===== src/rtl/cpu_run_monitor_pkg.sv =====
// Shared definitions for the cpu run monitor:
// state encoding, end-of-program opcode and dump record widths.
package cpu_dbg_pkg;

  localparam logic [2:0] ST_IDLE     = 3'd0;
  localparam logic [2:0] ST_HOLD     = 3'd1;
  localparam logic [2:0] ST_RUN      = 3'd2;
  localparam logic [2:0] ST_DRAIN    = 3'd3;
  localparam logic [2:0] ST_DUMP_RD  = 3'd4;
  localparam logic [2:0] ST_DUMP_OUT = 3'd5;
  localparam logic [2:0] ST_DONE     = 3'd6;

  typedef enum logic [2:0] {
    IDLE     = ST_IDLE,
    HOLD     = ST_HOLD,
    RUN      = ST_RUN,
    DRAIN    = ST_DRAIN,
    DUMP_RD  = ST_DUMP_RD,
    DUMP_OUT = ST_DUMP_OUT,
    DONE     = ST_DONE
  } state_t;

  localparam logic [31:0] NOP_DEFAULT = 32'h0000_0000;

  localparam int DUMP_IDX_W  = 5;
  localparam int DUMP_DATA_W = 32;

endpackage


===== src/rtl/cpu_run_monitor_if.sv =====
// Register-dump stream: valid/ready with index and data.
// master = monitor (drives valid/idx/data), slave = sink (drives ready).
interface cpu_run_monitor_if
  import cpu_dbg_pkg::*;
#(
  parameter int XLEN      = DUMP_DATA_W,
  parameter int ADDR_SIZE = DUMP_IDX_W
);
  logic                 valid;
  logic                 ready;
  logic [ADDR_SIZE-1:0] idx;
  logic [XLEN-1:0]      data;

  modport master (
    output valid,
    output idx,
    output data,
    input  ready
  );

  modport slave (
    input  valid,
    input  idx,
    input  data,
    output ready
  );
endinterface


===== src/rtl/cpu_run_monitor_counter.sv =====
// Saturating up-counter with synchronous clear.
// Ports: clk, rst (async high), clr, en, count.
module sat_counter #(
  parameter int W = 32
) (
  input  logic         clk,
  input  logic         rst,
  input  logic         clr,
  input  logic         en,
  output logic [W-1:0] count
);

  always_ff @(posedge clk or posedge rst) begin
    if (rst) begin
      count <= '0;
    end else if (clr) begin
      count <= '0;
    end else if (en && (count != '1)) begin
      count <= count + 1'b1;
    end
  end

endmodule


===== src/rtl/cpu_run_monitor.sv =====
// Run controller/observer: holds cpu in reset, runs it, detects end,
// drains, then streams the regfile out on the dump port.
// Ports: clk/rst, start/end_pc, fetch/EX/decode taps, cpu_rst/freeze,
// regfile debug read, dump stream, cycle/redirect/stall counters,
// done and timed_out status.
module cpu_run_monitor
  import cpu_dbg_pkg::*;
#(
  parameter int          XLEN         = 32,
  parameter int          REG_NUM      = 32,
  parameter int          ADDR_SIZE    = 5,
  parameter int          PC_BITS      = 5,
  parameter int          CYC_BITS     = 32,
  parameter int          RESET_CYCLES = 3,
  parameter int          DRAIN_CYCLES = 5,
  parameter int          TIMEOUT      = 2000,
  parameter logic [31:0] NOP_INST     = NOP_DEFAULT
) (
  input  logic                 clk,
  input  logic                 rst,
  input  logic                 start,
  input  logic [PC_BITS-1:0]   end_pc,
  input  logic [PC_BITS-1:0]   f_pc,
  input  logic [31:0]          f_inst,
  input  logic                 ex_taken,
  input  logic                 stall_d,
  output logic                 cpu_rst,
  output logic                 cpu_freeze,
  output logic [ADDR_SIZE-1:0] rf_raddr,
  input  logic [XLEN-1:0]      rf_rdata,
  cpu_run_monitor_if.master    dump,
  output logic [CYC_BITS-1:0]  cycles,
  output logic [CYC_BITS-1:0]  redirects,
  output logic [CYC_BITS-1:0]  stalls,
  output logic                 done,
  output logic                 timed_out
);

  localparam int PH_W = 16;

  state_t               state;
  logic [PH_W-1:0]      ph_cnt;
  logic [PC_BITS-1:0]   end_pc_q;
  logic                 in_run;
  logic                 start_ok;
  logic                 end_hit;
  logic                 to_hit;
  logic                 cnt_en;
  logic [CYC_BITS-1:0]  cycles_next;

  assign in_run   = (state == RUN);
  assign start_ok = start && ((state == IDLE) || (state == DONE));

  assign cycles_next = (cycles == '1) ? cycles : cycles + 1'b1;

  assign end_hit = in_run && (f_pc >= end_pc_q) && (f_inst == NOP_INST);

  // The timeout cycle itself is not counted, so cycles ends at TIMEOUT.
  assign to_hit = in_run && !end_hit && (TIMEOUT != 0)
                  && (cycles_next > CYC_BITS'(TIMEOUT));

  assign cnt_en = in_run && !to_hit;

  sat_counter #(.W(CYC_BITS)) u_cycles (
    .clk   (clk),
    .rst   (rst),
    .clr   (start_ok),
    .en    (cnt_en),
    .count (cycles)
  );

  sat_counter #(.W(CYC_BITS)) u_redirects (
    .clk   (clk),
    .rst   (rst),
    .clr   (start_ok),
    .en    (cnt_en && ex_taken),
    .count (redirects)
  );

  sat_counter #(.W(CYC_BITS)) u_stalls (
    .clk   (clk),
    .rst   (rst),
    .clr   (start_ok),
    .en    (cnt_en && stall_d),
    .count (stalls)
  );

  // rf_raddr doubles as the dump index register.
  always_ff @(posedge clk or posedge rst) begin
    if (rst) begin
      state      <= IDLE;
      ph_cnt     <= '0;
      end_pc_q   <= '0;
      cpu_rst    <= 1'b1;
      cpu_freeze <= 1'b0;
      rf_raddr   <= '0;
      dump.valid <= 1'b0;
      dump.idx   <= '0;
      dump.data  <= '0;
      done       <= 1'b0;
      timed_out  <= 1'b0;
    end else begin
      case (state)
        IDLE, DONE: begin
          if (start_ok) begin
            end_pc_q   <= end_pc;
            ph_cnt     <= '0;
            cpu_rst    <= 1'b1;
            cpu_freeze <= 1'b0;
            rf_raddr   <= '0;
            done       <= 1'b0;
            timed_out  <= 1'b0;
            state      <= HOLD;
          end
        end
        HOLD: begin
          if (ph_cnt == PH_W'(RESET_CYCLES - 1)) begin
            cpu_rst <= 1'b0;
            state   <= RUN;
          end else begin
            ph_cnt <= ph_cnt + 1'b1;
          end
        end
        RUN: begin
          if (end_hit) begin
            ph_cnt <= '0;
            if (DRAIN_CYCLES == 0) begin
              cpu_freeze <= 1'b1;
              rf_raddr   <= '0;
              state      <= DUMP_RD;
            end else begin
              state <= DRAIN;
            end
          end else if (to_hit) begin
            timed_out  <= 1'b1;
            cpu_freeze <= 1'b1;
            rf_raddr   <= '0;
            state      <= DUMP_RD;
          end
        end
        DRAIN: begin
          if (ph_cnt == PH_W'(DRAIN_CYCLES - 1)) begin
            cpu_freeze <= 1'b1;
            rf_raddr   <= '0;
            state      <= DUMP_RD;
          end else begin
            ph_cnt <= ph_cnt + 1'b1;
          end
        end
        DUMP_RD: begin
          dump.data  <= rf_rdata;
          dump.idx   <= rf_raddr;
          dump.valid <= 1'b1;
          state      <= DUMP_OUT;
        end
        DUMP_OUT: begin
          if (dump.ready) begin
            dump.valid <= 1'b0;
            if (rf_raddr == ADDR_SIZE'(REG_NUM - 1)) begin
              done  <= 1'b1;
              state <= DONE;
            end else begin
              rf_raddr <= rf_raddr + 1'b1;
              state    <= DUMP_RD;
            end
          end
        end
        default: state <= IDLE;
      endcase
    end
  end

endmodule


===== src/flat_wrapper.sv =====
// flat-port wrapper written by rule: the top's interface ports become plain ports
module cpu_run_monitor_flat import cpu_dbg_pkg::*;
#(
  parameter int          XLEN         = 32,
  parameter int          REG_NUM      = 32,
  parameter int          ADDR_SIZE    = 5,
  parameter int          PC_BITS      = 5,
  parameter int          CYC_BITS     = 32,
  parameter int          RESET_CYCLES = 3,
  parameter int          DRAIN_CYCLES = 5,
  parameter int          TIMEOUT      = 2000,
  parameter logic [31:0] NOP_INST     = NOP_DEFAULT
)
  (clk, rst, start, end_pc, f_pc, f_inst, ex_taken, stall_d, cpu_rst, cpu_freeze, rf_raddr, rf_rdata, cycles, redirects, stalls, done, timed_out, dump_valid, dump_idx, dump_data, dump_ready);
  cpu_run_monitor_if #(.XLEN(XLEN), .ADDR_SIZE(ADDR_SIZE)) dump_i ();
  input  logic clk;
  input  logic rst;
  input  logic start;
  input  logic [PC_BITS-1:0] end_pc;
  input  logic [PC_BITS-1:0] f_pc;
  input  logic [31:0] f_inst;
  input  logic ex_taken;
  input  logic stall_d;
  output logic cpu_rst;
  output logic cpu_freeze;
  output logic [ADDR_SIZE-1:0] rf_raddr;
  input  logic [XLEN-1:0] rf_rdata;
  output logic [CYC_BITS-1:0] cycles;
  output logic [CYC_BITS-1:0] redirects;
  output logic [CYC_BITS-1:0] stalls;
  output logic done;
  output logic timed_out;
  output wire logic [$bits(dump_i.valid)-1:0] dump_valid;
  output wire logic [$bits(dump_i.idx)-1:0] dump_idx;
  output wire logic [$bits(dump_i.data)-1:0] dump_data;
  input wire logic [$bits(dump_i.ready)-1:0] dump_ready;
  assign dump_valid = dump_i.valid;
  assign dump_idx = dump_i.idx;
  assign dump_data = dump_i.data;
  assign dump_i.ready = dump_ready;
  cpu_run_monitor #(.XLEN(XLEN), .REG_NUM(REG_NUM), .ADDR_SIZE(ADDR_SIZE), .PC_BITS(PC_BITS), .CYC_BITS(CYC_BITS), .RESET_CYCLES(RESET_CYCLES), .DRAIN_CYCLES(DRAIN_CYCLES), .TIMEOUT(TIMEOUT), .NOP_INST(NOP_INST)) u_core (.clk(clk), .rst(rst), .start(start), .end_pc(end_pc), .f_pc(f_pc), .f_inst(f_inst), .ex_taken(ex_taken), .stall_d(stall_d), .cpu_rst(cpu_rst), .cpu_freeze(cpu_freeze), .rf_raddr(rf_raddr), .rf_rdata(rf_rdata), .dump(dump_i), .cycles(cycles), .redirects(redirects), .stalls(stalls), .done(done), .timed_out(timed_out));
endmodule

===== config.mk =====
export PLATFORM = asap7
export DESIGN_NAME = cpu_run_monitor_flat
export DESIGN_NICKNAME = d
export VERILOG_FILES = /design/src/rtl/cpu_run_monitor_pkg.sv /design/src/rtl/cpu_run_monitor_if.sv /design/src/rtl/cpu_run_monitor_counter.sv /design/src/rtl/cpu_run_monitor.sv /design/src/flat_wrapper.sv
export SDC_FILE = /design/constraint.sdc
export NUM_CORES = 1
export LEC_CHECK = 0
export BUFFER_PORTS_ARGS = -buffer_cell BUFx2_ASAP7_75t_R
export CAP_MARGIN = 20
export CORE_MARGIN = 3
export CORE_UTILIZATION = 56
export CORNER = BC
export DETAILED_ROUTE_END_ITERATION = 12
export HOLD_SLACK_MARGIN = 6.0
export MAX_ROUTING_LAYER = M5
export PLACE_DENSITY = 0.84
export SYNTH_ARGS = -nofsm -noshare
export SYNTH_HDL_FRONTEND = slang
export SYNTH_SLANG_ARGS = --single-unit

===== constraint.sdc =====
# times in ps, capacitances in fF
create_clock -name clk -period 820 [get_ports clk]
set_input_delay 41 -clock clk [delete_from_list [all_inputs] [get_ports clk]]
set_output_delay 41 -clock clk [all_outputs]
set_load 2 [all_outputs]

=== Word level (Yosys, flattened, before mapping) ===
Index checks and enable logic that the tools add are counted.

* Word-level logic and storage cells: 123
* Bits in registers: 167

* Order comparisons: 2
* Reduce and logical (&&, ||, !) cells: 36
* Mux-type cells: 41
* Equality and inequality tests: 25
* $add $sub $neg: 5

{| class="wikitable"
|+ Operator list
! kind !! number
|-
| $mux W32 || 7
|-
| $add A32 B1 Y32 const B || 3
|-
| $ne A32 B32 Y1 const B || 3
|-
| $mux W16 || 4
|-
| $pmux W16 S4 || 1
|-
| $eq A32 B32 Y1 const B || 1
|-
| $gt A32 B11 Y1 const B || 1
|-
| $logic_not A32 Y1 || 1
|-
| $mux W5 || 6
|-
| $pmux W5 S4 || 1
|-
| $mux W3 || 6
|-
| $pmux W3 S6 || 1
|-
| $add A16 B1 Y16 const B || 1
|-
| $eq A16 B2 Y1 const B || 1
|-
| $eq A16 B3 Y1 const B || 1
|-
| $reduce_and A5 Y1 || 3
|-
| $ne A2 B2 Y1 const B || 7
|-
| $reduce_bool A2 Y1 || 7
|-
| $logic_and A1 B1 Y1 || 11
|-
| $eq A3 B3 Y1 const B || 3
|-
| $mux W1 || 9
|-
| $ne A2 B1 Y1 const B || 4
|-
| $pmux W1 S2 || 4
|-
| $reduce_and A4 Y1 || 2
|-
| other kinds (17) || 21
|}

=== Depth between registers and ports, before layout ===
Gate-level depths: netlist of the first run.

* Word-level depth: 12
* Depth in mapped cells: 14
* Mapped depth without buffers: 9

=== Modules after synthesis ===
From an unflattened synthesis of the first run, not the netlist that was laid out.

* Cells, all modules: 1139
* Area total of the unflattened synthesis: 154.475 um^2

{| class="wikitable"
|+ Modules (own cells, without submodules)
! module !! sequential area each (um^2) !! area an instance (um^2) !! instances !! cells each
|-
| cpu_run_monitor || 26.915 || 66.412 || 1 || 494
|-
| sat_counter at u_core.u_cycles ... || 12.131 || 30.137 || 2 || 224
|-
| sat_counter at u_core.u_stalls || 12.131 || 27.789 || 1 || 197
|}

=== Worst setup path before layout of the first run ===
No wires, ideal clock.

* Path type: register to register
* From: reg u_core.u_cycles.count[10]
* To: reg u_core.u_cycles.count[7]
* Setup slack: 453.2 ps
* Period minus slack after synthesis: 366.8 ps
* Path buffers: 4
* Stages on the path, launching flop included: 14
* Arrival time: 351.3 ps
* Cells stage by stage: DFFASRHQNx1 > OR4x1 > BUFx2 > OR3x1 > BUFx2 > OR3x1 > AO22x1 > OR5x1 > OR4x2 > AO221x1 > BUFx6f > BUFx12f > AO221x1 > OAI21x1

* Cells in the longest elaborated chain, start to end: 8

{| class="wikitable"
|+ RTL lines
! what !! RTL line !! text
|-
| from (decl) || cpu_run_monitor_counter.sv:10 || <nowiki>output logic [W-1:0] count</nowiki>
|-
| from (signal assigned) || cpu_run_monitor_counter.sv:19 || <nowiki>count <= count + 1'b1;</nowiki>
|-
| $add A32 B1 Y32 or $eq A32 B32 Y1 (tied branches) || cpu_run_monitor.sv:54 || <nowiki>assign cycles_next = (cycles == '1) ? cycles : cycles + 1'b1;</nowiki>
|-
| $mux W32 || cpu_run_monitor.sv:54 ||
|-
| $gt A32 B11 Y1 || cpu_run_monitor.sv:60 || <nowiki>&& (cycles_next > CYC_BITS'(TIMEOUT));</nowiki>
|-
| $logic_and A1 B1 Y1 || cpu_run_monitor.sv:60 ||
|-
| $logic_not A1 Y1 || cpu_run_monitor.sv:62 || <nowiki>assign cnt_en = in_run && !to_hit;</nowiki>
|-
| $logic_and A1 B1 Y1 || cpu_run_monitor.sv:62 ||
|-
| $logic_and A1 B1 Y1 * || cpu_run_monitor_counter.sv:18 || <nowiki>end else if (en && (count != '1)) begin</nowiki>
|-
| $reduce_bool A2 Y1 (no source line) * || n/a ||
|}

Mark *: on every way between the ends. The rest lies on a longest branch, timed or not.
A chain may end at the register's enable or synchronous reset.

=== Worst setup path after layout of the first run ===
* From: reg u_core.u_cycles.count[2]
* To: reg u_core.u_redirects.count[0]

* Cells in the longest elaborated chain, start to end: 9

{| class="wikitable"
|+ RTL lines
! what !! RTL line !! text
|-
| $add A32 B1 Y32 or $eq A32 B32 Y1 (tied branches) || cpu_run_monitor.sv:54 ||
|-
| $mux W32 * || cpu_run_monitor.sv:54 ||
|-
| $gt A32 B11 Y1 * || cpu_run_monitor.sv:60 ||
|-
| $logic_and A1 B1 Y1 * || cpu_run_monitor.sv:60 ||
|-
| $logic_not A1 Y1 * || cpu_run_monitor.sv:62 ||
|-
| $logic_and A1 B1 Y1 * || cpu_run_monitor.sv:62 ||
|-
| $logic_and A1 B1 Y1 * || cpu_run_monitor.sv:76 || <nowiki>.en (cnt_en && ex_taken),</nowiki>
|-
| $logic_and A1 B1 Y1 * || cpu_run_monitor_counter.sv:18 ||
|-
| $reduce_bool A2 Y1 (no source line) * || n/a ||
|-
| to (signal assigned) || cpu_run_monitor_counter.sv:19 ||
|-
| to (decl) || cpu_run_monitor_counter.sv:10 ||
|}

Marks and branches as above.

==> results of run 1 <==
[where the power goes]
group / switching [mW] / total [mW] / leakage [nW] / internal [mW]
clock: 0.149 / 0.283 / 4.82 / 0.134
combinational: 0.316 / 0.615 / 68.1 / 0.300
sequential: 0.100 / 0.457 / 17.9 / 0.357
[layout by cell type (no fill, tap or decap), types with 35 or more instances in the layout]
cell type    count
OR4x1           45
NOR2x1          43
OA21x2          71
OAI21x1         45
AND3x1          51
BUFx2          300
OR3x1           75
NAND2x1         65
TIEHIx1        167
AND2x2          35
AO21x1          58
INVx1          160
DFFASRHQNx1    167
[sequential cells by signal (all words and copies together) (netlist names)]
signal / count
u_core.dump.data: 32
u_core.u_cycles.count: 32
u_core.u_redirects.count: 32
u_core.u_stalls.count: 32
u_core.ph_cnt: 16
u_core.dump.idx: 5
u_core.end_pc_q: 5
u_core.rf_raddr: 5
u_core.state: 3
u_core.cpu_freeze: 1
u_core.cpu_rst: 1
u_core.done: 1
u_core.dump.valid: 1
u_core.timed_out: 1
[synth_stat cells, types with 2 or more instances]
cell	n	share of area (%)
AO211x2	3	0.48
OR5x1	15	1.2
XOR2x2	7	0.76
AO22x1	5	0.45
XNOR2x2	8	0.87
OR4x2	3	0.24
NOR3x1	11	1.2
OA31x2	3	0.45
NAND2x1	65	3.9
INVx1	161	4.8
OR4x1	45	3.1
AOI21x1	10	0.79
BUFx2	40	2.0
BUFx3	10	0.59
AO21x2	4	0.28
OAI21x1	45	3.6
AND2x2	35	2.1
NOR2x1	43	2.6
AO221x1	7	0.69
AOI22x1	6	0.59
BUFx4f	2	0.16
OA21x2	71	4.9
AO31x2	11	1.7
AOI211x1	16	1.9
DFFASRHQNx1	167	43
BUFx6f	6	0.59
AO32x1	6	0.48
OR3x1	77	4.6
AND4x1	14	0.97
AND5x1	3	0.24
OA211x2	26	2.1
AND3x1	51	3.0
OR2x2	26	1.5
AO21x1	58	3.4
[worst max path at each step]
stage                                         from                           to  slack (ps)
after detailed placement  u_core.u_cycles.count[2]  u_core.u_redirects.count[0]         291
after global routing      u_core.u_cycles.count[3]  u_core.u_redirects.count[0]         268
after CTS                 u_core.u_cycles.count[2]  u_core.u_redirects.count[0]         287
final                     u_core.u_cycles.count[2]  u_core.u_redirects.count[0]         277
after floorplan                                rst               u_core.cpu_rst         346
after global placement    u_core.u_cycles.count[2]  u_core.u_redirects.count[0]         294
[worst max-delay path: cells and delay by family (launching register included)]
kind / cells / cell delay, ps
AOI/OAI and AO/OA: 2 / 127
DFF: 1 / 54
xor gates and xnor gates: 1 / 46
and+or+nand+nor: 6 / 277
[routing by layer]
layer,global-route usage [%],vias to the layer above
M7,-,-
M6,-,0
M5,1.964,0
M4,5.042,126
M3,17.84,907
M2,19.55,6480
M1,-,4378
[per-stage QoR]
stage	total power, mW	setup WS [ps]	hold WS [ps]	instances
finish	1.355	277.3	1.174	1629
global route	1.401	267.5	8.405	1629
CTS	1.352	286.6	11.17	1627
detailed placement	1.063	291.4	39.40	1517
global placement	1.055	293.8	40.14	1517
floorplan	0.9301	345.8	37.12	1234
[kinds of logic after synthesis]
family	synth area share [%]
other	0.02972
AO/OA/AOI/OAI	21.98
adder cells (fa/ha/maj)	0.08916
XOR/XNOR	1.635
AND/OR/NAND/NOR	24.96
buffers and inverters	8.292
flip-flops	43.02
[final cells by class]
type	instances	area share (%)
multi-input combinational	680	39.27
tap	118	1.886
sequential	167	34.70
clock inverter	15	1.998
tie	167	4.004
inverter	161	3.876
timing repair buffer	304	12.42
clock buffer	17	1.846
==> results.md, run 1 <==
- Synth cell types: 42
- Avg Vias per Cell: 7.300
- Ratio of final minimum period to clock period: 66.18%
- Power Density: 7427 nW/um2
- Post-synthesis sequential area ratio: 43.02%
- Number of clock sinks: 167
- VDD IR max: 4091 uV
- CP endpoint kind: flop
- CTS root buf: BUFx4
- RePlAce Congestion: 0.6310
- Final nets: 1578
- Wire per inst: 2.354 um
- Post-CTS setup buffers: 0
- Clock Tree Buf Depth: 2
- Reg-to-reg slack, setup: 277 ps
- Mean post-synth cell area: 0.1378 um2
- Hold Buf Count CTS: 78
- RSZ-0062 raised after global routing: no
- Synth Cell Area: 147.2 um2
- Full die area: 493.3 um2
- YS warnings: 1
- Die Ht: 22.21 um
- Fin area: 182.4 um2
- H-tree depth: 4
- R2r endpoint: u_core.u_redirects.count[0]
- Crit path cell chain: OR5x1, OR4x1, OR4x1, OR3x1, AO211x2, OR4x2, AOI211x1, XNOR2x2, AND2x2
- CTS tree: done
- CP Max Fanout: 29
- Critical Path Most Common Cell: OR4x1
- Post-Synthesis Cells: 1068
- Static leakage: 90.81 nW
- Num rows: 59
- Fin. max-slew vios: 0
- Boundary Pins: 223
- Clk_skew: 5.705 ps
- Post-DP HPWL: 2826 um
- Diode count: 0
- Predominant post-synthesis flop cell: DFFASRHQNx1
- CP required: 868 ps
- Worst r2r src: u_core.u_cycles.count[2]
- Area Growth Syn to Fin: 23.96%
- Multi-input gate area: 71.65 um2
- Fillers: 1255
- DR vias: 11891
- CTS resizes: 0
- Worst-Skew Late Latency: 64 ps
- Die Wd: 22.21 um
- CTS clk-pin slew, worst paths: 19 ps
- Register area: 63.31 um2
- Total negative setup slack: 0 ps
- Final setup vio count: 0
- M4 routed WL: 615 um
- Worst setup path class: reg2reg
- Hold Vio Cnt, Final: 0
- Yosys reg bits: 167
- GRT overflow: 0
- IO buf count: 222
- CORE AREA: 257.2 um2
- Total Routing Usage GR: 11.81%
- Total CTS buffers: 17
- DR top layer: M5
- R2R cell count: 9
- Routed wl M3: 1842 um
- Crit-path max cell delay: 108 ps
- Largest net degree at the start of global routing: 109
- DR iter-0 viols: 375
- WP data arrival: 591 ps
- Max_cap viols: 0
- Number of remaining DRC errors: 0
- Detailed-router iteration count before antenna repair: 6
- Worst slew pin tran: 274.0 ps
- Starting Density: 57.22%
- Vias in the first global route: 10697
- Run status: complete, no violations
- Asr flop ratio synth: 100.0%
- Post-layout util: 70.93%
- Post-DRT Antenna Nets: 0
- Share of post-route cells with drive strength above 1: 35.74%
- Peak Freq: 1843 MHz
- HP Class: in2async
- CP Launch Type: flop
- WL M2: 1260 um
- Crit-path slowest cell: AOI211x1
- Final wirelength: 3835 um
- Post-DP Area: 169.2 um2
- Relative slew slack: 14.39%
- First-pass GRT wire length: 5800 um
- Post-layout min period: 542.7 ps
Note: power is estimated with default switching activity, not from simulation.
==> run 2: changes to the inputs <==
==> constraint.sdc (replaced) <==
# times in ps, capacitances in fF
create_clock -name clk -period 550 [get_ports clk]
set_input_delay 27.5 -clock clk [delete_from_list [all_inputs] [get_ports clk]]
set_output_delay 27.5 -clock clk [all_outputs]
set_load 2 [all_outputs]
==> results.md, run 2 (synthesis results as in run 1) <==
- Total Routing Usage GR: 12.05%
- CP endpoint kind: flop
- Gr busiest metal: M2
- Vias in the first global route: 10762
- IO buf count: 222
- Post-DP HPWL: 2820 um
- GRT overflow: 0
- Post-layout min period: 452.7 ps
- Number of clock sinks: 167
- Full die area: 493.3 um2
- Post-DRT Antenna Nets: 0
- CORE AREA: 257.2 um2
- Fin. max-slew vios: 0
- Crit path cell chain: OR4x1, OR4x1, OR4x1, OR3x1, AO211x2, OR4x2, AO221x1, BUFx3, NAND2x2, OAI21x1
- Fin area: 185.4 um2
- Register area: 63.31 um2
- Avg Vias per Cell: 7.106
- Post-DP Area: 169.4 um2
- Detailed-router iteration count before antenna repair: 6
- Starting Density: 57.22%
- RePlAce Congestion: 0.6406
- DR iter-0 viols: 359
- Diode count: 0
- CTS clk-pin slew, worst paths: 15 ps
- Crit-path slowest cell: OR4x1
- Ratio of final minimum period to clock period: 82.30%
- Max_cap viols: 0
- GRT M2 Usage: 19.51%
- Critical Path Most Common Cell: OR4x1
- Worst setup path class: reg2reg
- Relative slew slack: 25.70%
- M3 usage: 18.39%
- Clock Tree Buf Depth: 2
- CTS tree: done
- First-pass GRT wire length: 5904 um
- Worst-Skew Late Latency: 64 ps
- Peak Freq: 2209 MHz
- Final wirelength: 3883 um
- CP required: 606 ps
- Clk_skew: 5.328 ps
- Die Ht: 22.21 um
- Worst slew pin tran: 237.8 ps
- Area Growth Syn to Fin: 25.97%
- CP Max Fanout: 36
- Power Density: 11340 nW/um2
- Crit-path max cell delay: 66 ps
- Number of remaining DRC errors: 0
- Total CTS buffers: 17
- GR Util M4: 5.461%
- Final nets: 1621
- DR vias: 11881
- Share of post-route cells with drive strength above 1: 37.52%
- Total negative setup slack: 0 ps
- Final setup vio count: 0
- Boundary Pins: 223
- Num rows: 59
- Fillers: 1246
- Multi-input gate area: 71.65 um2
- Most frequent cells in the layout: BUFx2 (340), DFFASRHQNx1 (167), TIEHIx1 (167), INVx1 (160), OR3x1 (75)
- WP data arrival: 508 ps
- Die Wd: 22.21 um
- H-tree depth: 4
- Hold Vio Cnt, Final: 0
- Commonest non-fill, non-tap cell in the layout: BUFx2
- Static leakage: 92.76 nW
- CTS root buf: BUFx4
- Run status: complete, no violations
- RSZ-0062 raised after global routing: no
- CP Launch Type: flop
- HP Class: in2async
- Largest net degree at the start of global routing: 84
- Post-CTS setup buffers: 0
- Wire per inst: 2.322 um
- VDD IR max: 6370 uV
-- run 2: cell types whose count changed in the layout (fill, tap and decap cells not counted), moves of 2 or more --
cell          before  now
BUFx3              1    4
CKINVDCx6p67       5    3
INVx5              6    4
INVx4              0    3
BUFx2            300  340
CKINVDCx5p33       0    2
-- run 2: worst paths after layout --
path                                          start                        end  slack, ps  cells past startpoint
max                        u_core.u_cycles.count[5]  u_core.u_cycles.count[25]         97                     10
min                                             rst       u_core.dump.data[27]         11                      4
max reg2reg                u_core.u_cycles.count[5]  u_core.u_cycles.count[25]         97                     10
min reg2reg                          u_core.cpu_rst             u_core.cpu_rst         40                      1
max in group asynchronous                       rst            u_core.state[1]        413                      5
min in group clk                       rf_rdata[29]       u_core.dump.data[29]         12                      5
-- run 2: power by group --
part           internal [mW]  switching (mW)
logic                  0.513           0.496
registers              0.532           0.151
clock network          0.197           0.214
total                   1.24           0.861
-- run 2: final cells by class --
type | count | area share, %
clock buffer | 17 | 1.817
clock inverter | 15 | 1.793
inverter | 161 | 3.814
multi-input combinational | 680 | 38.65
sequential | 167 | 34.15
tap | 118 | 1.856
tie | 167 | 3.940
timing repair buffer | 347 | 13.98
-- run 2: what timing repair did --
action | 4_1_cts | 5_1_grt
hold endpoints to repair | 90 | 3
gates resized for setup | 0 | 0
hold buffers | 116 | 2
-- run 2: metrics by stage --
stage	utilization (%)	std cells	total power [mW]	setup WS, ps	hold slack [ps]
after floorplan	-	1234	1.387	89.30	32.38
after detailed placement	65.88	1520	1.590	109.6	39.62
after global routing	72.08	1672	2.173	86.00	7.916
final	72.08	1672	2.102	97.35	11.19
after global placement	65.88	1520	1.580	114.2	39.88
after CTS	71.77	1668	2.088	105.0	6.155
-- run 2: critical path, delay by kind of cell (launching register included) --
kind | cells | cell delay [ps]
compound gates | 3 | 56
buf+inv | 1 | 37
flops | 1 | 61
simple gates | 6 | 275
-- run 2: routing by layer --
layer / up-vias / wire length, um
M7: - / 0
M6: 0 / 0
M5: 0 / 114
M4: 125 / 649
M3: 921 / 1860
M2: 6371 / 1258
M1: 4464 / -
==> run 3: changes to the inputs <==
==> constraint.sdc (replaced) <==
# times in ps, capacitances in fF
create_clock -name clk -period 422 [get_ports clk]
set_input_delay 21.1 -clock clk [delete_from_list [all_inputs] [get_ports clk]]
set_output_delay 21.1 -clock clk [all_outputs]
set_load 2 [all_outputs]
==> results.md, run 3 (synthesis results as in run 1) <==
- Seq pwr share: 31.4%
- Clk_skew: 5.386 ps
- Peak Freq: 2431 MHz
- Sw power: 1.151 mW
- Relative slew slack: 56.72%
- Detailed-router iteration count before antenna repair: 4
- CP Max Fanout: 29
- Internal Power: 1.626 mW
- Post-layout min period: 411.3 ps
- R2R cell count: 10
- Max_cap viols: 0
- Worst slew pin tran: 138.5 ps
- Clock Power Share: 19.9%
- Total CTS buffers: 17
- Die Wd: 22.21 um
- Area Growth Syn to Fin: 29.29%
- Total Routing Usage GR: 12.92%
- Die Ht: 22.21 um
- DR iter-0 viols: 328
- Fin area: 190.3 um2
- H-tree depth: 4
- Hold Path End: u_core.dump.valid
- IO buf count: 222
- VDD IR max: 8341 uV
- CORE AREA: 257.2 um2
- GR Util M4: 5.588%
- Full die area: 493.3 um2
- Post-DP Area: 171.4 um2
- Diode count: 0
- Vias in the first global route: 11499
- Hold Vio Cnt, Final: 0
- Clock Tree Buf Depth: 2
- Worst setup path class: reg2reg
- Largest net degree at the start of global routing: 65
- Boundary Pins: 223
- Final nets: 1676
- GRT overflow: 0
- Number of clock sinks: 167
- Post-layout util: 73.98%
- Post-DP HPWL: 2895 um
- Worst hold path depth: 6
- Switching share of power: 41.44%
- Avg Vias per Cell: 7.248
- Gr busiest metal: M2
- CP endpoint kind: flop
- M3 usage: 20.07%
- Run status: complete, no violations
- Wire per inst: 2.411 um
- Num rows: 59
- CTS tree: done
- Static leakage: 96.71 nW
- Number of remaining DRC errors: 0
- R2r endpoint: u_core.u_redirects.count[31]
- Final setup vio count: 0
- Most frequent cells in the layout: BUFx2 (379), DFFASRHQNx1 (167), TIEHIx1 (167), INVx1 (160), OR3x1 (74)
- Post-DRT Antenna Nets: 0
- Commonest non-fill, non-tap cell in the layout: BUFx2
- DR vias: 12518
- Power Density: 14590 nW/um2
- CP required: 470 ps
- Fillers: 1158
- GRT M2 Usage: 20.59%
- Share of post-route cells with drive strength above 1: 39.71%
- Post-CTS setup buffers: 0
- Final wirelength: 4163 um
- Ratio of final minimum period to clock period: 97.46%
- Worst r2r src: u_core.u_cycles.count[2]
- Worst-Skew Late Latency: 65 ps
- RSZ-0062 raised after global routing: no
- CTS root buf: BUFx4
- WP data arrival: 459 ps
- Starting Density: 57.22%
- Fin. max-slew vios: 0
- HP Class: in2reg
- CP Launch Type: flop
- RePlAce Congestion: 0.6326
- Hold path startpoint: dump_ready
- Total negative setup slack: 0 ps
- Combinational group share of total power: 48.6%
- Reg-to-reg slack, setup: 11 ps
- CTS clk-pin slew, worst paths: 14 ps
- First-pass GRT wire length: 6289 um
run 3: power groups by stage:
| stage | sequential, mW | combinational [mW] | clock (mW) |
|---|---|---|---|
| 3_3_place_gp | 0.873 | 1.20 | 0 |
| 2_1_floorplan | 0.850 | 0.955 | 0 |
| 3_5_place_dp | 0.876 | 1.21 | 0 |
| 6_report | 0.873 | 1.35 | 0.554 |
| 4_1_cts | 0.866 | 1.34 | 0.553 |
| 5_1_grt | 0.883 | 1.41 | 0.573 |
run 3: metal layers:
layer,wire [um],up-vias
M7,0,-
M6,0,0
M5,135,0
M4,675,131
M3,2038,1050
M2,1313,6763
M1,-,4574
run 3: critical path, cell delays in order (launching register included):
cell and delay (ps):
DFFASRHQNx1 54, OR5x1 40, BUFx3 28, OR3x2 41, OR3x1 29, AO22x1 21
OR5x1 28, OR4x2 40, AO211x2 47, OR5x1 44, AOI21x1 10
run 3: repair_timing:
action / 4_1_cts / 5_1_grt
hold buffers: 157 / 0
setup endpoints to repair: 0 / 1
hold endpoints to repair: 72 / 0
resized for setup: 0 / 1
run 3: layout make-up:
class	count	area, um2	share of cell area, %
timing repair buffer	402	30.11	15.82
clock inverter	15	4.024	2.115
tie	167	7.305	3.839
clock buffer	17	3.368	1.770
tap	118	3.441	1.808
inverter	161	7.071	3.716
sequential	167	63.31	33.27
multi-input combinational	680	71.66	37.66
run 3: worst max-delay path by stage:
stage / startpoint / endpoint / slack [ps] / depth (start not counted)
floorplan: u_core.u_cycles.count[10] / u_core.u_cycles.count[7] / 55 / 13
global placement: u_core.u_cycles.count[2] / u_core.u_redirects.count[31] / 22 / 10
detailed placement: u_core.u_cycles.count[2] / u_core.u_redirects.count[31] / 17 / 10
CTS: u_core.u_cycles.count[2] / u_core.u_redirects.count[31] / 13 / 10
global route: u_core.u_cycles.count[2] / u_core.u_redirects.count[31] / 5 / 10
finish: u_core.u_cycles.count[2] / u_core.u_redirects.count[31] / 11 / 10
run 3: through the flow:
| stage | power (mW) | setup WS, ps | std cells | hold WS [ps] |
|---|---|---|---|---|
| final | 2.777 | 10.73 | 1727 | 10.14 |
| after detailed placement | 2.086 | 16.91 | 1538 | 37.46 |
| after floorplan | 1.805 | 55.19 | 1234 | 25.98 |
| after global placement | 2.068 | 21.72 | 1537 | 37.54 |
| after CTS | 2.756 | 12.90 | 1727 | 6.425 |
| after global routing | 2.864 | 4.679 | 1727 | 8.218 |
